<file path="src/rtl/vga_timing_pkg.sv">
// Shared 640x480@60 VGA timing constants, coordinate type and window decode helper.
package vga_timing_pkg;

  localparam int unsigned COORD_W   = 10;
  localparam int unsigned COORD_MAX = 1 << COORD_W;

  localparam int unsigned VGA_H_DISPLAY = 640;
  localparam int unsigned VGA_H_FRONT   = 16;
  localparam int unsigned VGA_H_SYNC    = 96;
  localparam int unsigned VGA_H_BACK    = 48;
  localparam int unsigned VGA_V_DISPLAY = 480;
  localparam int unsigned VGA_V_FRONT   = 10;
  localparam int unsigned VGA_V_SYNC    = 2;
  localparam int unsigned VGA_V_BACK    = 33;

  localparam int unsigned VGA_H_TOTAL = VGA_H_DISPLAY + VGA_H_FRONT + VGA_H_SYNC + VGA_H_BACK;
  localparam int unsigned VGA_V_TOTAL = VGA_V_DISPLAY + VGA_V_FRONT + VGA_V_SYNC + VGA_V_BACK;

  typedef logic [COORD_W-1:0] coord_t;

  // True when lo <= v < lo+len.
  function automatic logic in_window(input coord_t v, input int unsigned lo,
                                     input int unsigned len);
    return (32'(v) >= lo) && (32'(v) < (lo + len));
  endfunction

endpackage

</file>
<file path="src/rtl/pix_en_gen.sv">
// Pixel clock-enable generator: divides clk by DIV and emits a one-cycle advance strobe.
module pix_en_gen #(
  parameter int unsigned DIV = 2
) (
  input  logic clk,
  input  logic clr_n,
  input  logic en,
  output logic adv
);

  localparam int unsigned CNT_W = (DIV > 1) ? $clog2(DIV) : 1;
  localparam logic [CNT_W-1:0] CNT_LAST = CNT_W'(DIV - 1);

  if ((DIV < 1) || (DIV > 16)) begin : g_bad_div
    $error("pix_en_gen: DIV must be in 1..16");
  end

  logic [CNT_W-1:0] div_cnt_q, div_cnt_d;
  logic             wrap_c;

  // Next divider count; the strobe fires on the enabled cycle that wraps the count.
  always_comb begin
    wrap_c    = (div_cnt_q == CNT_LAST);
    div_cnt_d = div_cnt_q;
    adv       = 1'b0;
    if (en) begin
      div_cnt_d = wrap_c ? '0 : div_cnt_q + CNT_W'(1);
      adv       = wrap_c;
    end
  end

  // Divider count register.
  always_ff @(posedge clk or negedge clr_n) begin
    if (!clr_n) begin
      div_cnt_q <= '0;
    end else begin
      div_cnt_q <= div_cnt_d;
    end
  end

endmodule

</file>
<file path="src/rtl/vga_timing_ctrl.sv">
// VGA scan sequencer: pixel enable, scan counters, sync/blank decode and line/frame markers.
module vga_timing_ctrl
  import vga_timing_pkg::*;
#(
  parameter int unsigned DIV       = 2,
  parameter int unsigned H_DISPLAY = VGA_H_DISPLAY,
  parameter int unsigned H_FRONT   = VGA_H_FRONT,
  parameter int unsigned H_SYNC    = VGA_H_SYNC,
  parameter int unsigned H_BACK    = VGA_H_BACK,
  parameter int unsigned V_DISPLAY = VGA_V_DISPLAY,
  parameter int unsigned V_FRONT   = VGA_V_FRONT,
  parameter int unsigned V_SYNC    = VGA_V_SYNC,
  parameter int unsigned V_BACK    = VGA_V_BACK,
  parameter bit          SYNC_POL  = 1'b0
) (
  input  logic               clk,
  input  logic               clr_n,
  input  logic               en,
  output logic               pix_tick,
  output logic               hsync,
  output logic               vsync,
  output logic               video_on,
  output logic [COORD_W-1:0] x,
  output logic [COORD_W-1:0] y,
  output logic               line_start,
  output logic               frame_start
);

  localparam int unsigned H_TOTAL  = H_DISPLAY + H_FRONT + H_SYNC + H_BACK;
  localparam int unsigned V_TOTAL  = V_DISPLAY + V_FRONT + V_SYNC + V_BACK;
  localparam int unsigned HS_START = H_DISPLAY + H_FRONT;
  localparam int unsigned VS_START = V_DISPLAY + V_FRONT;
  localparam coord_t      X_LAST   = COORD_W'(H_TOTAL - 1);
  localparam coord_t      Y_LAST   = COORD_W'(V_TOTAL - 1);

  if ((H_TOTAL > COORD_MAX) || (V_TOTAL > COORD_MAX)) begin : g_bad_timing
    $error("vga_timing_ctrl: H_TOTAL and V_TOTAL must not exceed 1024");
  end

  logic   adv;
  coord_t x_q, x_d, y_q, y_d;
  logic   pix_tick_q, pix_tick_d;
  logic   line_start_q, line_start_d;
  logic   frame_start_q, frame_start_d;
  logic   video_on_q, video_on_d;
  logic   hsync_q, hsync_d;
  logic   vsync_q, vsync_d;

  pix_en_gen #(
    .DIV(DIV)
  ) u_pix_en (
    .clk  (clk),
    .clr_n(clr_n),
    .en   (en),
    .adv  (adv)
  );

  // Next scan position; every output is decoded from it so outputs line up with x/y.
  always_comb begin
    x_d           = x_q;
    y_d           = y_q;
    pix_tick_d    = 1'b0;
    line_start_d  = 1'b0;
    frame_start_d = 1'b0;
    if (adv) begin
      pix_tick_d = 1'b1;
      if (x_q == X_LAST) begin
        x_d = '0;
        y_d = (y_q == Y_LAST) ? '0 : y_q + COORD_W'(1);
      end else begin
        x_d = x_q + COORD_W'(1);
      end
      line_start_d  = (x_d == '0);
      frame_start_d = (x_d == '0) && (y_d == '0);
    end
    video_on_d = (32'(x_d) < H_DISPLAY) && (32'(y_d) < V_DISPLAY);
    hsync_d    = in_window(x_d, HS_START, H_SYNC) ? SYNC_POL : ~SYNC_POL;
    vsync_d    = in_window(y_d, VS_START, V_SYNC) ? SYNC_POL : ~SYNC_POL;
  end

  // Scan and output registers; reset parks at the last pixel so the first advance is (0,0).
  always_ff @(posedge clk or negedge clr_n) begin
    if (!clr_n) begin
      x_q           <= X_LAST;
      y_q           <= Y_LAST;
      pix_tick_q    <= 1'b0;
      line_start_q  <= 1'b0;
      frame_start_q <= 1'b0;
      video_on_q    <= 1'b0;
      hsync_q       <= ~SYNC_POL;
      vsync_q       <= ~SYNC_POL;
    end else begin
      x_q           <= x_d;
      y_q           <= y_d;
      pix_tick_q    <= pix_tick_d;
      line_start_q  <= line_start_d;
      frame_start_q <= frame_start_d;
      video_on_q    <= video_on_d;
      hsync_q       <= hsync_d;
      vsync_q       <= vsync_d;
    end
  end

  assign x           = x_q;
  assign y           = y_q;
  assign pix_tick    = pix_tick_q;
  assign line_start  = line_start_q;
  assign frame_start = frame_start_q;
  assign video_on    = video_on_q;
  assign hsync       = hsync_q;
  assign vsync       = vsync_q;

endmodule

</file>
<file path="config.mk">
export PLATFORM = asap7
export DESIGN_NAME = vga_timing_ctrl
export DESIGN_NICKNAME = d
export VERILOG_FILES = /design/src/rtl/vga_timing_pkg.sv /design/src/rtl/pix_en_gen.sv /design/src/rtl/vga_timing_ctrl.sv
export SDC_FILE = /design/constraint.sdc
export NUM_CORES = 1
export LEC_CHECK = 0
export BUFFER_PORTS_ARGS = -buffer_cell BUFx2_ASAP7_75t_R
export CORE_UTILIZATION = 40
export CORNER = BC
export DETAILED_ROUTE_END_ITERATION = 8
export GPL_TIMING_DRIVEN = 0
export HOLD_SLACK_MARGIN = 10.0
export REMOVE_ABC_BUFFERS = 1
export SYNTH_ARGS = -nofsm -noshare
export SYNTH_HDL_FRONTEND = slang
export SYNTH_SLANG_ARGS = --single-unit
</file>
<file path="constraint.sdc">
# times in ps, capacitances in fF
create_clock -name clk -period 200 [get_ports clk]
set_input_delay 20 -clock clk [delete_from_list [all_inputs] [get_ports clk]]
set_output_delay 20 -clock clk [all_outputs]
set_load 0.5 [all_outputs]
</file>
=== Word level (Yosys, flattened, before mapping) ===
Cells that the tools add are included.

* Reductions and logical operators: 6
* Equality and inequality tests: 2
* Muxes and demuxes: 14
* Add/sub/neg operators: 3
* Magnitude comparators: 6

{| class="wikitable"
|+ Operator list
! cell !! count
|-
| 10-bit 2-to-1 mux || 7
|-
| 10-bit by 1-bit adder with 10-bit output, second input constant || 2
|-
| 10-bit equality test, second input constant || 2
|-
| 10-bit zero test || 2
|-
| 10-bit < comparator, second input constant || 2
|-
| 10-bit by 9-bit < comparator with 1-bit output, second input constant || 2
|-
| 10-bit >= comparator, second input constant || 1
|-
| 10-bit by 9-bit >= comparator with 1-bit output, second input constant || 1
|-
| 1-bit 2-to-1 mux || 7
|-
| 1-bit logical AND || 4
|-
| 1-bit adder, second input constant || 1
|}

* Register bits: 27
* Input port bits: 3
* Output and inout bits: 26

=== Logic depth before layout (Yosys ltp) ===
Gate-level depths: netlist (run 1).

* Depth in word-level cells: 8
* Gate-level depth with buffers: 8
* Gate-level depth less buffers: 7

=== Cells and area by module ===
Synthesis (run 1) repeated with hierarchy kept, for this count alone.

* Cell total of the unflattened synthesis: 181
* Area, all modules: 25.398 um^2

{| class="wikitable"
|+ Modules (own cells, without submodules)
! module !! cells an instance !! sequential area each (um^2) !! instances !! area each (um^2)
|-
| vga_timing_ctrl || 176 || 9.856 || 1 || 24.596
|-
| pix_en_gen || 5 || 0.379 || 1 || 0.802
|}

=== Worst setup path after synthesis (run 1) ===
Ideal clock, no wire load.

* Path kind: reg-to-reg
* Start point: register x_q[0] (netlist: x[0])
* End point: register frame_start_q (netlist: frame_start)
* Arrival time: 207.8 ps
* Required time: 185.1 ps
* Slack: -22.7 ps
* Setup time: 14.9 ps
* Cell stages (with the launch flop): 7
* Cell sequence: DFFASRHQNx1 OR5x1 OR3x2 AO21x2 NOR2x2 OA211x2 AND5x2

* Cells in the longest elaborated chain, start to end: 6
* Elaborated cells between the ends (all ways): 10
* Classes of those cells: 1 x add/sub; 1 x eq/ne; 5 x mux; 3 x reduce/logical

{| class="wikitable"
|+ RTL lines
! item !! line !! RTL
|-
| from (decl) || vga_timing_ctrl.sv:41 || <nowiki>coord_t x_q, x_d, y_q, y_d;</nowiki>
|-
| from (signal assigned) || vga_timing_ctrl.sv:84 || <nowiki>x_q <= X_LAST;</nowiki>
|-
| from (signal assigned) || vga_timing_ctrl.sv:93 || <nowiki>x_q <= x_d;</nowiki>
|-
| 10-bit by 1-bit adder with 10-bit output or 10-bit equality test (tied branches) || vga_timing_ctrl.sv:71, vga_timing_ctrl.sv:67 ||
|-
| 10-bit 2-to-1 mux || vga_timing_ctrl.sv:67 || <nowiki>if (x_q == X_LAST) begin</nowiki>
|-
| 10-bit 2-to-1 mux || vga_timing_ctrl.sv:65 || <nowiki>if (adv) begin</nowiki>
|-
| 10-bit zero test || vga_timing_ctrl.sv:74 || <nowiki>frame_start_d = (x_d == '0) && (y_d == '0);</nowiki>
|-
| 1-bit logical AND (*) || vga_timing_ctrl.sv:74 ||
|-
| 1-bit 2-to-1 mux (*) || vga_timing_ctrl.sv:65 ||
|-
| named net frame_start_d || vga_timing_ctrl.sv:44 || <nowiki>logic frame_start_q, frame_start_d;</nowiki>
|-
| to (signal assigned) || vga_timing_ctrl.sv:97 || <nowiki>frame_start_q <= frame_start_d;</nowiki>
|-
| to (decl) || vga_timing_ctrl.sv:44 ||
|}

The timed path passes the listed nets; every way through them passes the cells marked *. The select of a mux whose other input is x is not followed.
A chain may end at the register's enable or synchronous reset.

=== Final worst setup path (run 1) ===
* Start point: register y_q[0] (netlist: y[0])
* End point: register frame_start_q (netlist: frame_start)

* Cells in the longest elaborated chain, start to end: 7
* Elaborated cells between the ends (all ways): 8
* Classes of those cells: 1 x add/sub; 1 x eq/ne; 4 x mux; 2 x reduce/logical

{| class="wikitable"
|+ RTL lines
! item !! line !! RTL
|-
| from (decl) || vga_timing_ctrl.sv:41 ||
|-
| from (signal assigned) || vga_timing_ctrl.sv:94 || <nowiki>y_q <= y_d;</nowiki>
|-
| 10-bit by 1-bit adder with 10-bit output or 10-bit equality test (tied branches) || vga_timing_ctrl.sv:69 || <nowiki>y_d = (y_q == Y_LAST) ? '0 : y_q + COORD_W'(1);</nowiki>
|-
| 10-bit 2-to-1 mux || vga_timing_ctrl.sv:69 ||
|-
| 10-bit 2-to-1 mux (*) || vga_timing_ctrl.sv:67 ||
|-
| 10-bit 2-to-1 mux (*) || vga_timing_ctrl.sv:65 ||
|-
| 10-bit zero test (*) || vga_timing_ctrl.sv:74 ||
|-
| 1-bit logical AND (*) || vga_timing_ctrl.sv:74 ||
|-
| 1-bit 2-to-1 mux (*) || vga_timing_ctrl.sv:65 ||
|-
| named net frame_start_d || vga_timing_ctrl.sv:44 ||
|}

Marked as above.

==> summary.txt, run 1 <==
Outcome
  – Status: finished, violations left
  – Failing checks: setup timing

Pwr
  – NetSw: 308 uW
  – Peak supply drop: ~4.6 mV
  – Total power draw: 791 uW
  – Sw Ratio: 0.389
  – Clock power share: 0.115
  – PwrDens: 22,800 nW/um^2
  – Leak: 21.2 nW
  – Internal power: 483 uW
  – Sequential power share: 0.358
  – Comb pwr share: 0.528

Synthesis
  – Synth top area cells: DFFASRHQNx1 40%, XNOR2x2 7.5%, INVx1 4.8%, AO21x1 3.8%, OR3x1 3.8%
  – Post-Synthesis Cell Area: around 26 um^2
  – Seq/Total Area, Yosys: 0.401
  – Yosys cell types: 36
  – Cells after synthesis: 182
  – Synth top area share: 0.401
  – Syn_area_per_cell: about 0.14 um^2
  – Area leader, netlist: DFFASRHQNx1
  – Syn. warnings: 1
  – Yosys reg bits: 27

Placed design
  – GPL Wtd Cong: 0.528
  – Worst slack, placed: -52.6 ps
  – Post-DP HPWL: 385 um
  – Placed instance count: just under 300
  – IO buf count: 28
  – DP Area: 29.9 um^2

Clock tree
  – Worst skew pair latency: 38 ps
  – Clk slew on worst S/H paths: about 35 ps
  – H-tree depth: 1
  – CTS root buf: BUFx2
  – CTS Buf Count: 3
  – Clock buffer depth: 2
  – Clk sinks: 27
  – CTS tree: built

Timing
  – Max Slew Vio Count: 0
  – Setup_tns: -102 ps
  – Part of the cycle the worst path needs: 1.12
  – Fin. Hold Viols: 0
  – Tmin final: about 220 ps
  – Relative slew slack: 0.795
  – Setup WS post-layout: -23.7 ps
  – Unrepaired setup endpoints after global routing: yes
  – Clock Skews: 3.74 ps
  – Max Clk Rate: 4470 MHz
  – Final Setup Violations: 8
  – Hold WS: 11.9 ps
  – Worst Tran Pin Value: 65.5 ps

Setup path
  – WS Path Type: register to register
  – Crit path arrival time: 252 ps
  – CP Data Required Time: 229 ps
  – CP Capture Type: register
  – Crit-path max FO: 5
  – Setup crit start kind: register

Route
  – Avg Vias per Cell: 6.26
  – Post-route DRC: 0
  – 1st-iter DRT viols: 17
  – Drt pass-1 iters: 2
  – Routed Antenna Nets: 0
  – Via count: 2,103
  – Per-cell routed wire length: 1.80 um
  – Routed WL: ~610 um

Floorplanning
  – DIE HEIGHT: 9.99 um
  – Die ar.: 99.8 um^2
  – Top Ports: 29
  – Die width: between 9 and 10 um
  – Initial Util: 0.411
  – # rows: 29
  – Core area: 62.2 um^2

Hold path
  – Min-Delay Path Class: primary input to register

Global route
  – Number of global-route vias before repair: 1,879
  – Global-route wire length before repair: 921 um
  – Largest net degree at the start of global routing: 16
  – Gr usage total: 0.0731
  – GRT overflow: 0

Flow run
  – Max Cap Violations: 0

Finish
  – N_diodes: 0
  – Final instance area: 34.6 um^2
  – Share of layout cells above drive strength 1: 0.478
  – Final design utilization: 0.557
  – Nets@finish: 282
  – Layout Cells excl Fill: 336
  – Synth-to-layout area growth: 35.5%
[worst max-delay path: stages, from the launching register on]
cell         delay (ps)
DFFASRHQNx1          56
OR4x2                42
OR2x2                22
OR3x1                28
XNOR2x1              12
OA211x2              23
AND5x2               29
[final timing paths]
| check | from | end | slack [ps] | cells past startpoint |
|---|---|---|---|---|
| setup reg to reg | y[0] | frame_start | -24 | 6 |
| hold / removal | en | u_pix_en.div_cnt_q | 12 | 3 |
| hold reg to reg | y[8] | y[8] | 62 | 2 |
| setup / recovery | y[0] | frame_start | -24 | 6 |
| min in group asynchronous | clr_n | y[2] | 13 | 3 |
| max in group asynchronous | clr_n | y[8] | 139 | 4 |
[power groups by stage]
stage	sequential, mW	combinational [mW]	clock, mW
6_report	0.283	0.417	0.0906
5_1_grt	0.286	0.435	0.0974
4_1_cts	0.284	0.386	0.0926
3_5_place_dp	0.312	0.278	0
3_3_place_gp	0.312	0.277	0
2_1_floorplan	0.304	0.205	0
[synthesized netlist by cell type]
cell type,n
INVx3,1
XNOR2x1,1
BUFx6f,1
OAI21x1,1
BUFx4f,1
OA21x2,4
INVx1,28
OR4x1,5
TIEHIx1,1
AO22x1,1
AO31x2,1
AND4x1,7
AO21x2,1
AND5x1,3
AND2x2,7
OR3x1,11
OR3x2,1
OA31x2,2
OR5x1,5
BUFx2,1
AND3x1,7
NOR3x1,2
OR2x2,6
OA211x2,4
INVx2,5
DFFASRHQNx1,27
NAND2x1,6
AOI21x1,2
BUFx3,2
NOR2x1,8
AO21x1,11
AND5x2,3
AOI211x1,1
XNOR2x2,12
NOR2x2,2
OR4x2,1
[final cells by class]
class / count / area [um^2]
clock buffers: 4 / 0.292
fillers: 354 / 27.5
inverters: 34 / 1.65
multi-input cells: 116 / 13.7
flip-flops and latches: 27 / 10.2
well taps: 58 / 1.69
tie cells: 27 / 1.18
repair buffers: 70 / 5.83
[state kept, by name (all words and copies together) (netlist names)]
signal,flops
frame_start,1
y,10
x,10
line_start,1
pix_tick,1
video_on,1
u_pix_en.div_cnt_q,1
vsync,1
hsync,1
[cell usage in the layout, fill, tap and decap left out, types with 7 or more instances in the layout]
cell	instances
TIEHIx1	27
BUFx2	36
XNOR2x2	12
AND3x1	7
BUFx3	35
DFFASRHQNx1	27
INVx1	26
AO21x1	11
OR3x1	10
[layer usage]
metal,global-route usage,up-vias,wire (um)
M7,0,-,0
M6,0,0,0
M5,0.0141,0,10
M4,0.0205,14,61
M3,0.149,131,304
M2,0.169,1169,229
M1,-,789,-
[cells by family after synthesis]
kind of cell | count (synthesis) | share of synthesized area
AO/OA/AOI/OAI | 28 | 0.128
XOR/XNOR | 13 | 0.0822
buffers and inverters | 39 | 0.0822
flip-flops | 27 | 0.401
other | 1 | 0.00171
AND/OR/NAND/NOR | 74 | 0.305
[timing repair]
action,4_1_cts,5_1_grt
setup endpoints to repair,13,9
gates cloned,1,0
pin swaps,13,14
hold buffers,4,0
hold endpoints to repair,25,0
resized for setup,9,4
setup buffers,27,11
No activity file was read; power rests on OpenSTA's default activity.
==> inputs of run 2 (changes only) <==
--- a/config.mk
+++ b/config.mk
@@ -5,7 +5,10 @@
 export SDC_FILE = /design/constraint.sdc
 export NUM_CORES = 1
 export LEC_CHECK = 0
+export ABC_AREA = 1
 export BUFFER_PORTS_ARGS = -buffer_cell BUFx2_ASAP7_75t_R
+export CAP_MARGIN = 20
+export CORE_ASPECT_RATIO = 0.7
 export CORE_UTILIZATION = 40
 export CORNER = BC
 export DETAILED_ROUTE_END_ITERATION = 8
==> run 2 against run 1 <==
The flow still finishes with violations (setup timing); hold slack improved by 0.91 ps; cell count grew 10%; largest cell class unchanged; clock power decreased by 2%; largest power group unchanged; global-route usage shrank 0.69 points; critical endpoint is now vsync; highest routed layer unchanged; core utilization fell by 2.1 points; die area grew 12%; area after synthesis is 14% higher; clock skew grew 0.84 ps.
==> summary.txt, run 2 <==
Outcome
  – Status: finished, violations left
  – Failing checks: setup timing

Synthesis
  – Synth top area share: 0.351 (-0.0500)
  – Post-Synthesis Cell Area: 29.2 um^2 (+14%)
  – Post-synth ARST share: 1.00 (unchanged)
  – Area leader, netlist: DFFASRHQNx1
  – Synth top area cells: DFFASRHQNx1 35%, NOR2x1 11%, NAND2x1 8.1%, AOI21x1 5.6%, XOR2x2 4.9%
  – Count leader, synth: NOR2x1
  – Syn. warnings: 1 (unchanged)
  – Ys flop type: DFFASRHQNx1
  – Top post-synthesis cells by count: 37 x NOR2x1, 31 x INVx1, 27 x DFFASRHQNx1, 27 x NAND2x1, 14 x AOI21x1
  – Yosys cell types: 31 (-14%)
  – Cells after synthesis: 220 (+21%)
  – Yosys reg bits: 27 (unchanged)
  – Seq/Total Area, Yosys: 0.351 (-0.0500)
  – Syn_area_per_cell: 0.133 um^2 (-5.5%)

Setup path
  – Slowest cell on crit path: DFFASRHQNx1
  – Largest delay share family, worst path: simple AND/OR/NAND/NOR gates
  – CP Data Required Time: 225 ps (-4 ps)
  – Max stage delay on crit path: 50 ps (-6 ps)
  – Setup crit start kind: register
  – Crit path arrival time: 241 ps (-11 ps)
  – CP cell instances: BUFx3 -> NOR3x2 -> NAND2x2 -> NOR2x2 -> NAND2x1 -> XOR2x1 -> AOI21x1 -> NAND2x2 -> NOR2x2 -> NAND2x2
  – CP Capture Type: register
  – Crit-path max FO: 5 (unchanged)
  – WS Path Type: register to register
  – CP Buf/Inv Count: 1 (+1)
  – CP most frequent cell: NAND2x2

Hold path
  – Min-Delay Path Class: primary input to asynchronous set/reset pin

Timing
  – Unrepaired setup endpoints after global routing: yes
  – Final Setup Violations: 4 (-4)
  – Worst Tran Pin Value: 96.6 ps (+31.2 ps)
  – Clock Skews: 4.58 ps (+0.840 ps)
  – Part of the cycle the worst path needs: 1.08 (-0.0368)
  – Max Clk Rate: 4620 MHz (+3.4%)
  – Relative slew slack: 0.698 (-0.0974)
  – Fin. Hold Viols: 0 (unchanged)
  – Tmin final: 216 ps (-7.37 ps)
  – Max Slew Vio Count: 0 (unchanged)
  – Setup_tns: -52.0 ps (+49.6 ps)
  – Setup WS post-layout: -16.3 ps (+7.37 ps)

Floorplanning
  – # rows: 26 (-10%)
  – Die ar.: 112 um^2 (+12%)
  – Initial Util: 0.410 (-0.00140)
  – Top Ports: 29 (unchanged)
  – Core area: 71.3 um^2 (+15%)
  – Die width: 12.2 um (+22%)
  – DIE HEIGHT: 9.15 um (-8.4%)

Global route
  – Number of global-route vias before repair: 1,859 (-1.1%)
  – Gr usage total: 0.0662 (-0.00691)
  – GRT overflow: 0 (unchanged)
  – Global-route wire length before repair: 939 um (+2.0%)
  – Largest net degree at the start of global routing: 24 (+8)

Pwr
  – PwrDens: 38,600 nW/um^2 (+69%)
  – Peak supply drop: 10.4 mV (+130%)
  – Leak: 23.3 nW (+9.6%)

Finish
  – Nets@finish: 322 (+14%)
  – Most frequent cells in the layout: 37 x BUFx2, 37 x BUFx3, 33 x NOR2x1
  – Synth-to-layout area growth: 30.9%
  – Final design utilization: 0.536 (-0.0207)
  – Share of layout cells above drive strength 1: 0.393 (-0.0853)
  – N_diodes: 0 (unchanged)
  – Fill cell count: 426 (+20%)
  – Final instance area: 38.2 um^2 (+10%)

Route
  – Routed WL: 579 um (-4.3%)
  – Per-cell routed wire length: 1.56 um (-13%)
  – Via count: 2,101 (-0.095%)
  – Avg Vias per Cell: 5.68 (-9.3%)
  – Routed Antenna Nets: 0 (unchanged)
  – Post-route DRC: 0 (unchanged)
  – Drt pass-1 iters: 2 (unchanged)
  – 1st-iter DRT viols: 34 (+17)

Clock tree
  – Clock buffer depth: 2 (unchanged)
  – Clk slew on worst S/H paths: 35 ps (about the same)
  – CTS root buf: BUFx2
  – Clk sinks: 27 (unchanged)
  – H-tree depth: 1 (unchanged)
  – CTS tree: built
  – Worst skew pair latency: 38 ps (about the same)
  – CTS Buf Count: 3 (unchanged)

Placed design
  – DP Area: 33.4 um^2 (+12%)
  – IO buf count: 28 (unchanged)
  – Post-DP HPWL: 405 um (+5.1%)
  – Worst slack, placed: -44.2 ps (+8.35 ps)
  – GPL Wtd Cong: 0.549 (+3.9%)

Flow run
  – Max Cap Violations: 0 (unchanged)
## run 2: repair_timing
action	4_1_cts	5_1_grt
setup buffers	36	3
endpoints found under the setup margin	8	4
cloned	1	0
hold buffers	4	1
hold endpoints to repair	22	1
pin swaps	21	2
gates resized for setup	9	0
## run 2: worst reg2reg max path, stage by stage, from the launching register on
cell and delay (ps):
DFFASRHQNx1 50, BUFx3 18, NOR3x2 11, NAND2x2 16
NOR2x2 18, NAND2x1 17, XOR2x1 20, AOI21x1 14
NAND2x2 16, NOR2x2 14, NAND2x2 9
## run 2: routing by layer
layer,vias up,GRT usage,part of all wire,routed length [um]
M7,-,0,0,0
M6,0,0,0,0
M5,0,0.0173,0.028,16
M4,19,0.0143,0.059,34
M3,88,0.118,0.46,264
M2,1158,0.175,0.46,264
M1,836,-,-,-
## run 2: worst paths after layout
kind                            start                  to  slack, ps  cells past startpoint
worst min register to register   y[8]                y[8]         60                      3
min in group clk                   en  u_pix_en.div_cnt_q         21                      4
max in group asynchronous       clr_n                y[1]        135                      4
worst max register to register   x[3]               vsync        -16                     10
worst max-delay path             x[3]               vsync        -16                     10
worst min-delay path            clr_n                y[9]         13                      3
## run 2: per-stage QoR
| stage | hold WS, ps | total power [mW] | cells |
|---|---|---|---|
| after floorplan | -5.79 | 1.07 | 241 |
| after global placement | 39.7 | 1.21 | 321 |
| after detailed placement | 40.3 | 1.22 | 321 |
| after CTS | 10.0 | 1.46 | 366 |
| after global routing | 13.7 | 1.53 | 370 |
| final | 12.8 | 1.48 | 370 |
## run 2: power by group
part           leakage (nW)  internal (mW)  total [mW]  switching (mW)
registers              3.14          0.305       0.397          0.0913
logic                  20.0          0.448       0.990           0.543
clock network         0.174         0.0270      0.0887          0.0618
total                  23.3          0.780        1.48           0.696
## run 2: cell type report
type | count | area (um^2) | share of cell area
Tap cell | 52 | 1.52 | 0.0397
Clock buffer | 4 | 0.292 | 0.00763
Sequential cell | 27 | 10.2 | 0.268
Inverter | 39 | 1.95 | 0.0511
Multi-Input combinational cell | 149 | 17.1 | 0.448
Tie cell | 27 | 1.18 | 0.0309
Timing Repair Buffer | 72 | 5.93 | 0.155
## run 2: logic make-up (layout without fill, tap and decap cells)
| logic type | after synthesis | after routing | share of synthesized area |
|---|---|---|---|
| simple gates | 99 | 100 | 0.356 |
| flops | 27 | 27 | 0.351 |
| xor+xnor | 13 | 13 | 0.0724 |
| compound gates | 36 | 36 | 0.136 |
| other cells | 1 | 27 | 0.00150 |
| buf+inv | 44 | 115 | 0.0834 |
==> inputs of run 3 (changes only) <==
--- a/config.mk
+++ b/config.mk
@@ -9,6 +9,7 @@
 export BUFFER_PORTS_ARGS = -buffer_cell BUFx2_ASAP7_75t_R
 export CAP_MARGIN = 20
 export CORE_ASPECT_RATIO = 0.7
+export CORE_MARGIN = 2
 export CORE_UTILIZATION = 40
 export CORNER = BC
 export DETAILED_ROUTE_END_ITERATION = 8
==> constraint.sdc (replaced) <==
# times in ps, capacitances in fF
create_clock -name clk -period 240 [get_ports clk]
set_input_delay 24 -clock clk [delete_from_list [all_inputs] [get_ports clk]]
set_output_delay 24 -clock clk [all_outputs]
set_load 0.5 [all_outputs]
==> run 3 against run 2 <==
The run now ends clean; clock power decreased by 17%; critical path type unchanged; combinational power decreased by 26%; sequential power decreased by 15%; hold slack improved by 3.3 ps; power decreased by 22%; routed wire length decreased by 4.1%; first-iteration DRC count increased by 41%; setup slack improved by 26 ps; global-route usage decreased by 2.3 points; cell area decreased by 6.7%; non-clock buffer count decreased by 22; sequential cell count unchanged.
==> summary.txt, run 3 (same netlist as run 2, synthesis figures left out) <==
Placed design
  – Placed instance count: 319 (-0.62%)
  – IO buf count: 28 (unchanged)
  – DP Area: 33.3 um^2 (-0.17%)
  – Post-DP HPWL: 426 um (+5.3%)
  – GPL Wtd Cong: 0.560 (+2.1%)

Floorplanning
  – Die width: 14.2 um (+16%)
  – Die ar.: 158 um^2 (+42%)
  – Core area: 68.5 um^2 (-3.8%)
  – # rows: 25 (-3.8%)
  – DIE HEIGHT: 11.1 um (+22%)
  – Initial Util: 0.426 (+0.0164)
  – Top Ports: 29 (unchanged)

Clock tree
  – CTS root buf: BUFx2
  – Clock buffer depth: 2 (unchanged)
  – CTS Buf Count: 3 (unchanged)
  – Clk slew on worst S/H paths: 34 ps (about the same)
  – Clk sinks: 27 (unchanged)
  – CTS tree: built
  – H-tree depth: 1 (unchanged)
  – Worst skew pair latency: 39 ps (about the same)

Route
  – Routed Antenna Nets: 0 (unchanged)
  – Drt pass-1 iters: 2 (unchanged)
  – Routed length on M4: 32 um (-5.9%)
  – 1st-iter DRT viols: 48 (+41%)
  – WL M3: 248 um (-6.1%)
  – Post-route DRC: 0 (unchanged)
  – Avg Vias per Cell: 5.72 (+0.71%)
  – Per-cell routed wire length: 1.61 um (+2.8%)
  – Uppermost layer routed: M5
  – M2 wire length: 256 um (-3.0%)
  – Routed WL: 555 um (-4.1%)
  – Via count: 1,973 (-6.1%)

Flow run
  – Max Cap Violations: 0 (unchanged)

Finish
  – Layout Cells excl Fill: 345 (-6.8%)
  – Synth-to-layout area growth: 22.2%
  – Final instance area: 35.7 um^2 (-6.7%)
  – N_diodes: 0 (unchanged)
  – Fill cell count: 409 (-4.0%)
  – Nets@finish: 299 (-7.1%)
  – Most frequent cells in the layout: 36 x NOR2x1, 36 x BUFx2, 31 x INVx1
  – Share of layout cells above drive strength 1: 0.325 (-0.0677)
  – Final design utilization: 0.520 (-0.0158)

Timing
  – Tmin final: 230 ps (+14.1 ps)
  – Relative slew slack: 0.704 (+0.00607)
  – Hold WS: 16.1 ps (+3.30 ps)
  – Part of the cycle the worst path needs: 0.960 (-0.121)
  – Clock Skews: 5.18 ps (+0.599 ps)
  – Unrepaired setup endpoints after global routing: no
  – Worst Tran Pin Value: 94.7 ps (-1.94 ps)
  – Final Setup Violations: 0 (-4)
  – Fin. Hold Viols: 0 (unchanged)
  – Max Clk Rate: 4340 MHz (-6.1%)
  – Max Slew Vio Count: 0 (unchanged)

Setup path
  – CP Buf/Inv Count: 1 (unchanged)
  – CP cell instances: INVx4 -> NOR3x1 -> NAND2x2 -> NOR2x2 -> NAND2x1 -> XOR2x1 -> AOI21x1 -> NAND2x2 -> NOR2x2 -> NAND2x2
  – Crit-path max FO: 7 (+2)
  – Largest delay share family, worst path: simple AND/OR/NAND/NOR gates
  – Crit path arrival time: 258 ps (+17 ps)
  – Setup crit start kind: register
  – WS Path Type: register to register
  – CP Data Required Time: 268 ps (+43 ps)
  – CP most frequent cell: NAND2x2
  – Max stage delay on crit path: 57 ps (+7 ps)
  – Slowest cell on crit path: DFFASRHQNx1
  – CP Capture Type: register

Pwr
  – PwrDens: 32,100 nW/um^2 (-17%)
  – Clock power share: 0.064 (+0.004)
  – Internal power: 596 uW (-24%)
  – NetSw: 548 uW (-21%)
  – Sw Ratio: 0.479 (+0.00732)
  – Sequential power share: 0.293 (+0.024)
  – Comb pwr share: 0.642 (-0.029)
  – Peak supply drop: 7.32 mV (-30%)
  – Leak: 20.3 nW (-13%)

Outcome
  – Status: finished, final reports clean

Global route
  – Largest net degree at the start of global routing: 24 (unchanged)
  – Gr usage total: 0.0435 (-0.0227)
  – Number of global-route vias before repair: 1,720 (-7.5%)
  – Global-route wire length before repair: 884 um (-5.9%)
  – GRT overflow: 0 (unchanged)

Hold path
  – Min-Delay Path Class: primary input to register
[run 3: cell count changes in the layout (fill, tap and decap cells not counted), sizes merged]
| cell | before | now |
|---|---|---|
| NOR2 | 43 | 42 |
| BUF | 76 | 54 |
[run 3: final timing paths]
path | from | to | slack [ps] | cells past startpoint
worst max-delay path | x[5] | vsync | 10 | 10
worst min-delay path | en | u_pix_en.div_cnt_q | 16 | 3
worst max register to register | x[5] | vsync | 10 | 10
worst min register to register | y[2] | y[2] | 59 | 3
max in group asynchronous | clr_n | y[7] | 170 | 4
min in group asynchronous | clr_n | y[8] | 19 | 3
[run 3: metrics by stage]
stage	total power [mW]	TNS, ps	setup WS, ps
after floorplan	0.888	0	11.9
after CTS	1.13	0	0.455
final	1.14	0	9.56
after global placement	1.02	-10.1	-6.47
after global routing	1.20	0	1.38
after detailed placement	1.02	-6.68	-4.67
[run 3: what timing repair did]
item                                    CTS  global route
pin swaps                                 0             1
setup buffers                             9             9
endpoints found under the hold margin    16             0
hold buffers                              4             0
resized for setup                         0             2
endpoints found under the setup margin    2             2
[run 3: cell type report]
type	instances	area, um^2	area share
Multi-Input combinational cell	148	16.6	0.465
Timing Repair Buffer	50	3.97	0.111
Tie cell	27	1.18	0.0331
Clock buffer	4	0.292	0.00818
Inverter	39	1.94	0.0544
Tap cell	50	1.46	0.0409
Sequential cell	27	10.2	0.287
[run 3: power by group through the flow]
stage                     Sequential [mW]  Clock, mW  Combinational [mW]
final                               0.336     0.0734               0.735
after CTS                           0.341     0.0768               0.712
after floorplan                     0.361          0               0.526
after detailed placement            0.373          0               0.645
after global placement              0.373          0               0.644
after global routing                0.340     0.0805               0.775
[run 3: layer usage]
metal,global-route usage,up-vias
M7,0,-
M2,0.112,1084
M6,0,0
M4,0.0111,23
M3,0.0779,75
M1,-,791
M5,0.0106,0
[run 3: worst min-delay path, delay by kind of cell]
| kind | cells | cell delay (ps) |
|---|---|---|
| xor gates and xnor gates | 1 | 20 |
| buffers and inverters | 2 | 26 |
